$ cat src/rtl/low_freq_queue_pkg.sv
// Shared types and defaults for the low-frequency sample queue controller.
// ptr_t is the buffer pointer type at the default depth.
package low_freq_queue_pkg;

   localparam int DEPTH_DEF   = 1024;
   localparam int SEQ_LEN_DEF = 1021;
   localparam int PTR_W       = $clog2(DEPTH_DEF);

   typedef logic [PTR_W-1:0] ptr_t;

   typedef enum logic [1:0] {
      IDLE  = 2'd0,
      WRITE = 2'd1,
      SEQ   = 2'd2
   } state_t;

endpackage

$ cat src/rtl/low_freq_queue_ctrl_seq_cnt.sv
// Read-sequence length counter: loads SEQ_LEN-1, counts down while enabled,
// and flags the last cycle of a sequence with tc.
module seq_cnt
   import low_freq_queue_pkg::*;
#(
   parameter int SEQ_LEN = SEQ_LEN_DEF
) (
   input  logic clk,
   input  logic rst,
   input  logic load,
   input  logic en,
   output logic tc
);

   localparam int CW = ($clog2(SEQ_LEN) > 0) ? $clog2(SEQ_LEN) : 1;

   logic [CW-1:0] cnt;

   always_ff @(posedge clk) begin
      if (rst) begin
         cnt <= '0;
      end else if (load) begin
         cnt <= CW'(SEQ_LEN - 1);
      end else if (en && (cnt != '0)) begin
         cnt <= cnt - 1'b1;
      end
   end

   assign tc = (cnt == '0);

endmodule

$ cat src/rtl/low_freq_queue_ctrl.sv
// Circular-buffer controller: writes each incoming sample, then once the buffer
// holds SEQ_LEN samples reads a SEQ_LEN-long window starting at the oldest one.
//
//   state | meaning
//   IDLE  | waiting for a sample strobe or a pending sample
//   WRITE | one-cycle buffer write at new_ptr
//   SEQ   | SEQ_LEN-cycle read of old_ptr .. old_ptr+SEQ_LEN-1
module low_freq_queue_ctrl
   import low_freq_queue_pkg::*;
#(
   parameter int DEPTH   = DEPTH_DEF,
   parameter int SEQ_LEN = SEQ_LEN_DEF
) (
   input  logic                     clk,
   input  logic                     rst,
   input  logic                     vld,
   output logic                     wrt_smpl,
   output logic [$clog2(DEPTH)-1:0] waddr,
   output logic [$clog2(DEPTH)-1:0] raddr,
   output logic                     sequencing,
   output logic                     is_full,
   output logic                     ovf
);

   localparam int AW = $clog2(DEPTH);
   localparam int CW = $clog2(SEQ_LEN + 1);

   state_t        state;
   logic [AW-1:0] new_ptr;
   logic [AW-1:0] old_ptr;
   logic [CW-1:0] cnt;
   logic [CW-1:0] cnt_inc;
   logic          pending;
   logic          seq_load;
   logic          seq_tc;

   assign cnt_inc  = (cnt == CW'(SEQ_LEN)) ? cnt : cnt + 1'b1;
   assign seq_load = (state == WRITE) && (cnt_inc == CW'(SEQ_LEN));
   assign waddr    = new_ptr;

   seq_cnt #(.SEQ_LEN(SEQ_LEN)) u_seq_cnt (
      .clk  (clk),
      .rst  (rst),
      .load (seq_load),
      .en   (state == SEQ),
      .tc   (seq_tc)
   );

   always_ff @(posedge clk) begin
      if (rst) begin
         state      <= IDLE;
         new_ptr    <= '0;
         old_ptr    <= '0;
         cnt        <= '0;
         pending    <= 1'b0;
         ovf        <= 1'b0;
         wrt_smpl   <= 1'b0;
         sequencing <= 1'b0;
         is_full    <= 1'b0;
         raddr      <= '0;
      end else begin
         case (state)
            IDLE: begin
               if (vld || pending) begin
                  state    <= WRITE;
                  wrt_smpl <= 1'b1;
                  // a strobe arriving alongside a pending write becomes the next pending one
                  pending  <= vld & pending;
               end
            end
            WRITE: begin
               if (vld) begin
                  if (pending) ovf <= 1'b1;
                  else         pending <= 1'b1;
               end
               wrt_smpl <= 1'b0;
               new_ptr  <= new_ptr + 1'b1;
               cnt      <= cnt_inc;
               is_full  <= (cnt_inc == CW'(SEQ_LEN));
               if (seq_load) begin
                  state      <= SEQ;
                  sequencing <= 1'b1;
               end else begin
                  state <= IDLE;
               end
            end
            SEQ: begin
               if (vld) begin
                  if (pending) ovf <= 1'b1;
                  else         pending <= 1'b1;
               end
               if (seq_tc) begin
                  sequencing <= 1'b0;
                  old_ptr    <= old_ptr + 1'b1;
                  raddr      <= old_ptr + 1'b1;
                  if (pending) begin
                     state    <= WRITE;
                     wrt_smpl <= 1'b1;
                     pending  <= 1'b0;
                  end else begin
                     state <= IDLE;
                  end
               end else begin
                  raddr <= raddr + 1'b1;
               end
            end
            default: state <= IDLE;
         endcase
      end
   end

endmodule

$ cat config.mk
export PLATFORM = asap7
export DESIGN_NAME = low_freq_queue_ctrl
export DESIGN_NICKNAME = d
export VERILOG_FILES = /design/src/rtl/low_freq_queue_pkg.sv /design/src/rtl/low_freq_queue_ctrl_seq_cnt.sv /design/src/rtl/low_freq_queue_ctrl.sv
export SDC_FILE = /design/constraint.sdc
export NUM_CORES = 1
export LEC_CHECK = 0
export BUFFER_PORTS_ARGS = -buffer_cell BUFx2_ASAP7_75t_R
export CAP_MARGIN = 15
export CORE_MARGIN = 3
export CORE_UTILIZATION = 40
export CORNER = BC
export CTS_CLUSTER_DIAMETER = 30
export DETAILED_ROUTE_END_ITERATION = 16
export GPL_ROUTABILITY_DRIVEN = 0
export SLEW_MARGIN = 5
export SYNTH_ARGS = -nofsm -noshare
export SYNTH_HDL_FRONTEND = slang
export SYNTH_SLANG_ARGS = --single-unit
$ cat constraint.sdc
# times in ps, capacitances in fF
create_clock -name clk -period 270 [get_ports clk]
set_input_delay 0 -clock clk [delete_from_list [all_inputs] [get_ports clk]]
set_output_delay 0 -clock clk [all_outputs]
set_load 1 [all_outputs]
# == Word level (Yosys, flattened, before mapping) ==
# Index checks and enable logic that the tools add are counted.
# classes
n_addsub,5
n_eq_ne,8
muxes,21
bitwise,1
n_reduce_logical,17
# ops
op,n
"10-bit by 1-bit adder with 10-bit output, second input constant",4
10-bit 2-to-1 mux,4
"10-bit equality test, second input constant",2
10-bit logical NOT,1
1-bit 2-to-1 mux,10
10-bit nonzero test,1
"10-bit by 1-bit subtractor with 10-bit output, second input constant",1
"2-bit != test, second input constant",4
2-bit 2-to-1 mux,3
1-bit one-hot mux with 3 select lines,2
2-bit one-hot mux with 3 select lines,1
2-bit AND reduction,3
3-bit AND reduction,2
4-bit AND reduction,1
2-bit nonzero test,2
2-bit OR reduction,2
3-bit nonzero test,1
"2-bit by 1-bit equality test with 1-bit output, second input constant",1
"2-bit equality test, second input constant",1
1-bit logical AND,2
2-bit logical NOT,1
1-bit one-hot mux with 2 select lines,1
1-bit bitwise AND,1
1-bit logical OR,1
# word_totals
regBits,57
in_bits,3
out_inout_bits,24
wordCells,64

# == Longest topological paths before layout ==
# Gate-level depths: netlist of run 1.
# depth
ltp_word,6
depth_mapped,7
ltp_nobuf,5

# == Cells and area by module ==
# Synthesis of run 1 repeated with hierarchy kept, for this count alone.
# hier_totals
hier_cells,344
hier_area_um2,44.163
# modules_own_cells
module,n_inst,cells_per_inst,area_each_um2,seq_area_each_um2
low_freq_queue_ctrl,1,282,36.158,13.705
seq_cnt,1,62,8.004,2.916

# == Worst setup path after synthesis of run 1 ==
# OpenSTA, ideal clock, no wires.
# synth_timing
path_type,register to register
start,reg old_ptr[0]
end,reg old_ptr[9]
setup_time_ps,14.9
arrival_ps,204.2
t_required_ps,255.1
slack_ps,50.9
stages_incl_launch_ff,7
n_path_buf,1
synth_period_minus_slack_ps,219.1
cell_sequence,DFFHQNx1 -> BUFx6f -> OR4x2 -> OR5x1 -> OR4x2 -> XOR2x2 -> AND2x4
# synth_between
elab_chain_len,1
# synth_lines
element,line_no,source
start: declaration,low_freq_queue_ctrl.sv:30,logic [AW-1:0] old_ptr;
start signal: assignment,low_freq_queue_ctrl.sv:94,old_ptr <= old_ptr + 1'b1;
10-bit by 1-bit adder with 10-bit output,low_freq_queue_ctrl.sv:94,
# Every way passes these cells.
# A chain may end at the register's enable or synchronous reset.

# == Final worst setup path of run 1 ==
# layout_timing
start,reg old_ptr[1]
end,reg old_ptr[9]
# Same word-level chain as after synthesis.

==> impl_metrics.env, run 1 <==
export IMPL_postSynthAreaPerCell_sq_um=0.127
export IMPL_r2r_end="old_ptr[9]$_SDFFE_PP0P_"
export IMPL_num_nets_final=386
export IMPL_max_freq_mhz=4360
export IMPL_holdCritPathClass="input pin to register"
export IMPL_die_area_sq_um=274
export IMPL_final_cell_mix="57 x DFFHQNx1, 42 x INVx1, 40 x BUFx2, 30 x AND2x2, 28 x AND3x1"
export IMPL_reg2reg_depth=5
export IMPL_tritoncts="done"
export IMPL_worst_setup_path_end_kind="register"
export IMPL_coreArea_sq_um=108
export IMPL_yosysUniqueCellTypes=31
export IMPL_yosysSeqAreaShare_pct=37.2
export IMPL_cts_root_buf="BUFx2"
export IMPL_maxCapViolations=0
export IMPL_first_pass_iters=4
export IMPL_whs_endpoint="u_seq_cnt.cnt[2]$_SDFFE_PP0P_"
export IMPL_p_leak_uw=0.0341
export IMPL_ys_warnings_count=1
export IMPL_power_density_mw_per_mm2=15400
export IMPL_cts_resized=0
export IMPL_rsz0062_at_grt="no"
export IMPL_die_w_um=16.6
export IMPL_worst_path_max_fanout=7
export IMPL_diodes=0
export IMPL_clkSinkCount=57
export IMPL_die_y_um=16.6
export IMPL_fin_crit_sh_pct=84.9
export IMPL_worstPathArrival_ps=267
export IMPL_maxSlewHeadroom_pct=64.4
export IMPL_min_from="rst"
export IMPL_rows=38
export IMPL_htree_levels=3
export IMPL_final_common_cell="DFFHQNx1"
export IMPL_maxSlewViolCount=0
export IMPL_finalClockSkew_ps=5.11
export IMPL_cts_buffers=9
export IMPL_start_util_pct=41.3
export IMPL_grt_max_degree=41
export IMPL_layout_min_cycle_time_ps=229
export IMPL_routed_via_density=6.74
export IMPL_drive_gt1_share_pct=34.8
export IMPL_clk_insertion_delay_late_ps=48
export IMPL_postCtsSetupRepairBufs=0
export IMPL_clock_path_buffers=2
export IMPL_drtIter0Drc=58
export IMPL_ant_nets=0
export IMPL_setup_violations=0
export IMPL_worstMarginPinSlew_ps=114
export IMPL_postCtsHoldBufs=5
export IMPL_r2r_slack_ps=41
export IMPL_vdd_ir_drop_max_v=0.00629
export IMPL_path_cells="OR4x2, OR5x1, OR4x2, XOR2x2, AND2x4"
export IMPL_post_drt_wl_per_cell_um=1.88
export IMPL_wl_um=870
export IMPL_path_buf_inv=0
export IMPL_track_usage_pct=3.76
export IMPL_setup_tns_ps=0
export IMPL_ys_ff_latch=57
export IMPL_hold_depth=5
export IMPL_crit_path_start_kind="register"
export IMPL_drc_errors=0
export IMPL_required_ps=308
export IMPL_postSynthCellCount=351
export IMPL_overflow=0
export IMPL_first_global_vias=2872
export IMPL_crit_family="simple AND/OR/NAND/NOR gates"
export IMPL_hold_violations=0
export IMPL_routed_via_count=3129
export IMPL_critPathMaxStageDelay_ps=52
export IMPL_synthesis_area_sq_um=44.6
export IMPL_status="complete, no violations"
export IMPL_path_class="register to register"
export IMPL_grt_pass1_wl_mm=1.38
export IMPL_io_buffer_count=26
export IMPL_r2r_start="old_ptr[1]$_SDFFE_PP0P_"
export IMPL_areaGrowthSynthToFinish_pct=15.2
export IMPL_num_io_pins=27
export IMPL_hpwl_um=629
export IMPL_clkTransAtPathRegs_ps=27
export IMPL_cpMostUsedCell="OR4x2"
export IMPL_syn_num_nets=354
export IMPL_slowest_stage="DFFHQNx1"
export IMPL_holdWs_ps=3.86
## state kept, by name, indices dropped and copies added (netlist names)
name	cells
waddr	10
pending	1
is_full	1
raddr	10
wrt_smpl	1
u_seq_cnt.cnt	10
state	2
sequencing	1
old_ptr	10
cnt	10
ovf	1
## power by group
part           internal [uW]  switching [uW]
combinational           11.4            15.0
sequential               319            2.94
clock                    297             148
total                    628             166
## how the worst max path moves through the flow
stage                                       start                      end  slack, ps  cells past startpoint
floorplan                 old_ptr[0]$_SDFFE_PP0P_  old_ptr[9]$_SDFFE_PP0P_         51                      6
global placement          old_ptr[1]$_SDFFE_PP0P_  old_ptr[9]$_SDFFE_PP0P_         45                      5
detailed placement        old_ptr[1]$_SDFFE_PP0P_  old_ptr[9]$_SDFFE_PP0P_         43                      5
CTS                       old_ptr[1]$_SDFFE_PP0P_  old_ptr[9]$_SDFFE_PP0P_         42                      5
global route        u_seq_cnt.cnt[0]$_SDFFE_PP0P_  old_ptr[1]$_SDFFE_PP0P_         35                      5
finish                    old_ptr[1]$_SDFFE_PP0P_  old_ptr[9]$_SDFFE_PP0P_         41                      5
## Yosys cell counts
| library cell | number | area share (%) |
|---|---|---|
| DFFHQNx1 | 57 | 37 |
| INVx1 | 42 | 4.1 |
| AND2x2 | 30 | 5.9 |
| AND3x1 | 28 | 5.5 |
| AO21x1 | 19 | 3.7 |
| NAND2x1 | 18 | 3.5 |
| OR3x1 | 15 | 2.9 |
| OAI21x1 | 14 | 3.7 |
| XNOR2x2 | 14 | 5.0 |
| BUFx2 | 12 | 2.0 |
| OA21x2 | 12 | 2.7 |
| AOI21x1 | 11 | 2.9 |
| OR4x1 | 11 | 2.5 |
| NOR2x1 | 8 | 1.6 |
| OR5x1 | 8 | 2.1 |
| XOR2x2 | 8 | 2.9 |
| AND4x1 | 7 | 1.6 |
| OR2x2 | 7 | 1.4 |
| OA211x2 | 6 | 1.6 |
| AO221x1 | 4 | 1.3 |
| AO32x1 | 3 | 0.78 |
| AOI211x1 | 3 | 1.2 |
| BUFx3 | 3 | 0.59 |
| OR4x2 | 3 | 0.78 |
| NAND3x1 | 2 | 0.72 |
| AND2x4 | 1 | 0.33 |
| AND5x1 | 1 | 0.26 |
| AO22x1 | 1 | 0.29 |
| AO33x2 | 1 | 0.33 |
| BUFx6f | 1 | 0.33 |
| NOR3x1 | 1 | 0.36 |
## worst min-delay path, delay by kind of cell
kind	cells	cell delay, ps
and+or+nand+nor	2	23
buffers and inverters	3	40
## final cells by class
| type | count | area [sq um] |
|---|---|---|
| fill | 554 | 56.6 |
| multi-input combinational | 236 | 24.9 |
| sequential | 57 | 16.6 |
| clock buffer | 14 | 2.84 |
| timing repair buffer | 37 | 2.78 |
| tap | 76 | 2.22 |
| inverter | 42 | 1.84 |
| clock inverter | 2 | 0.233 |
## per-layer routing
metal | wire length (um) | vias up | global-route usage, % | part of all wire [%]
M3 | 411 | 106 | 7.14 | 47
M7 | 0 | - | 0 | 0
M2 | 373 | 1730 | 8.29 | 43
M6 | 0 | 0 | 0 | 0
M5 | 14 | 0 | 0.751 | 1.6
M4 | 70 | 15 | 2.12 | 8.0
M1 | - | 1278 | - | -
## cells by family after synthesis
family | synth area share [%]
simple gates | 29.4
flops | 37.2
xor+xnor | 7.90
compound gates | 18.5
buf+inv | 6.99
## stage by stage
stage                     total power, uW  area, sq um  worst slack (ps)  util (%)  std cells
after floorplan                       356         44.6              50.9         -        351
after global placement                360         48.0              44.8      44.4        443
after detailed placement              360         48.0              42.9      44.4        443
after CTS                             798         51.4              42.5      47.6        464
after global routing                  808         51.4              34.9      47.6        464
final                                 794         51.4              40.8      47.6        464
Note: power is estimated with default switching activity, not from simulation.
==> inputs of run 2 (changes only) <==
Clock period 270 ps to 190 ps, I/O delays scaled along.
==> run 2 against run 1 <==
Against the previous run:
- fmax increased by 23%
- clock power rose by 17%
- sequential share of layout area down 2.6 points
- core utilization up 4.2 points
- setup slack got worse by 37 ps
- clock skew down 1.8 ps
- critical endpoint is now old_ptr[5]$_SDFFE_PP0P_
- count of clock-buffer cells in the layout is 2 higher
- non-clock buffer count up 49
- register-to-register slack lost 37 ps
==> impl_metrics.env, run 2 (synthesis gave the netlist of run 1 again) <==
export IMPL_rsz0062_at_grt="yes"
export IMPL_setup_ws_ps=3.62
export IMPL_hold_violations=0
export IMPL_first_pass_iters=4
export IMPL_clk_insertion_delay_late_ps=46
export IMPL_worst_path_max_fanout=4
export IMPL_worstMarginPinSlew_ps=53.9
export IMPL_wl_um=905
export IMPL_p_total_uw=1020
export IMPL_holdCritPathClass="input pin to register"
export IMPL_crit_start="old_ptr[3]$_SDFFE_PP0P_"
export IMPL_wl_m4_um=75
export IMPL_cts_buffers=9
export IMPL_post_drt_wl_per_cell_um=1.76
export IMPL_p_int_uw=810
export IMPL_overflow=0
export IMPL_r2r_start="old_ptr[3]$_SDFFE_PP0P_"
export IMPL_coreArea_sq_um=108
export IMPL_final_common_cell="DFFHQNx1"
export IMPL_first_global_vias=3157
export IMPL_max_freq_mhz=5370
export IMPL_die_y_um=16.6
export IMPL_crit_path_start_kind="register"
export IMPL_num_nets_final=435
export IMPL_path_class="register to register"
export IMPL_drive_gt1_share_pct=43.7
export IMPL_setup_tns_ps=0
export IMPL_final_cell_mix="56 x DFFHQNx1, 53 x BUFx3, 41 x INVx1, 40 x BUFx2, 28 x AND2x2"
export IMPL_grt_pass1_wl_mm=1.46
export IMPL_p_leak_uw=0.0419
export IMPL_worstPathArrival_ps=225
export IMPL_fill_cells=579
export IMPL_maxCapViolations=0
export IMPL_min_from="rst"
export IMPL_diodes=0
export IMPL_required_ps=229
export IMPL_rows=38
export IMPL_vdd_ir_drop_max_v=0.0120
export IMPL_maxSlewViolCount=0
export IMPL_start_util_pct=41.3
export IMPL_power_density_mw_per_mm2=18200
export IMPL_cts_root_buf="BUFx2"
export IMPL_io_buffer_count=26
export IMPL_multi_input_area_sq_um=25.5
export IMPL_worst_setup_path_end_kind="register"
export IMPL_routed_via_count=3310
export IMPL_holdWs_ps=4.39
export IMPL_routed_via_density=6.45
export IMPL_power_switching_uw=208
export IMPL_pwr_share_seq_pct=44.9
export IMPL_grt_max_degree=27
export IMPL_register_area_sq_um=16.6
export IMPL_clkSinkCount=57
export IMPL_drc_errors=0
export IMPL_die_w_um=16.6
export IMPL_clock_path_buffers=2
export IMPL_setup_violations=0
export IMPL_maxSlewHeadroom_pct=83.2
export IMPL_drtIter0Drc=50
export IMPL_tritoncts="done"
export IMPL_num_io_pins=27
export IMPL_m2Wirelength_um=383
export IMPL_die_area_sq_um=274
export IMPL_layout_min_cycle_time_ps=186
export IMPL_switching_share_pct=20.5
export IMPL_hpwl_um=684
export IMPL_status="complete, no violations"
export IMPL_ant_nets=0
export IMPL_fin_crit_sh_pct=98.1
export IMPL_finalClockSkew_ps=3.32
export IMPL_areaGrowthSynthToFinish_pct=25.3
export IMPL_track_usage_pct=4.03
export IMPL_htree_levels=3
export IMPL_pwr_share_comb_pct=4.0
export IMPL_dr_wl_m3_um=422
export IMPL_clkTransAtPathRegs_ps=24
export IMPL_pre_cts_ws_ps=-0.639
export IMPL_power_clock_fraction_pct=51.1
run 2: power by group through the flow:
| stage | clock [uW] | sequential [uW] | combinational (uW) |
|---|---|---|---|
| global route | 542 | 457 | 43.1 |
| detailed placement | 0 | 476 | 39.2 |
| global placement | 0 | 476 | 39.2 |
| floorplan | 0 | 475 | 30.6 |
| finish | 520 | 457 | 40.7 |
| CTS | 526 | 457 | 41.2 |
run 2: cell type report:
class | count | share of cell area, %
Tap cell | 76 | 3.96
Timing Repair Buffer | 86 | 13.0
Inverter | 42 | 3.31
Clock buffer | 16 | 4.48
Multi-Input combinational cell | 236 | 45.5
Sequential cell | 57 | 29.7
run 2: path summary, 6_finish.rpt:
path | end | slack [ps] | cells after the start
hold / removal | u_seq_cnt.cnt[4]$_SDFFE_PP0P_ | 4 | 6
hold reg to reg | cnt[1]$_SDFFE_PP0P_ | 38 | 1
setup reg to reg | old_ptr[5]$_SDFFE_PP0P_ | 4 | 6
setup / recovery | old_ptr[5]$_SDFFE_PP0P_ | 4 | 6
run 2: per-stage QoR:
step | area [sq um] | instances | util, %
6_report | 56.0 | 513 | 51.8
5_1_grt | 56.0 | 513 | 51.8
4_1_cts | 55.7 | 512 | 51.5
3_5_place_dp | 52.6 | 491 | 48.7
3_3_place_gp | 52.6 | 491 | 48.7
2_1_floorplan | 45.2 | 351 | -
run 2: timing repair:
item	in CTS	in global routing
endpoints found under the hold margin	16	0
resized for setup	2	3
pin swaps	1	1
hold buffers	4	0
setup buffers	1	1
endpoints found under the setup margin	7	5
gates cloned	0	0
run 2: routing by layer:
layer | vias up | part of all wire (%) | global-route usage [%]
M5 | 0 | 2.5 | 1.43
M3 | 127 | 47 | 7.66
M4 | 26 | 8.3 | 1.83
M1 | 1375 | - | -
M2 | 1782 | 42 | 8.68
M7 | - | 0 | 0
M6 | 0 | 0 | 0
run 2: critical path, stage by stage, from the launching register on:
cell      delay, ps
DFFHQNx1         42
OR4x2            34
BUFx3            16
OR2x2            20
OR3x1            27
XOR2x2           26
AND2x2           14
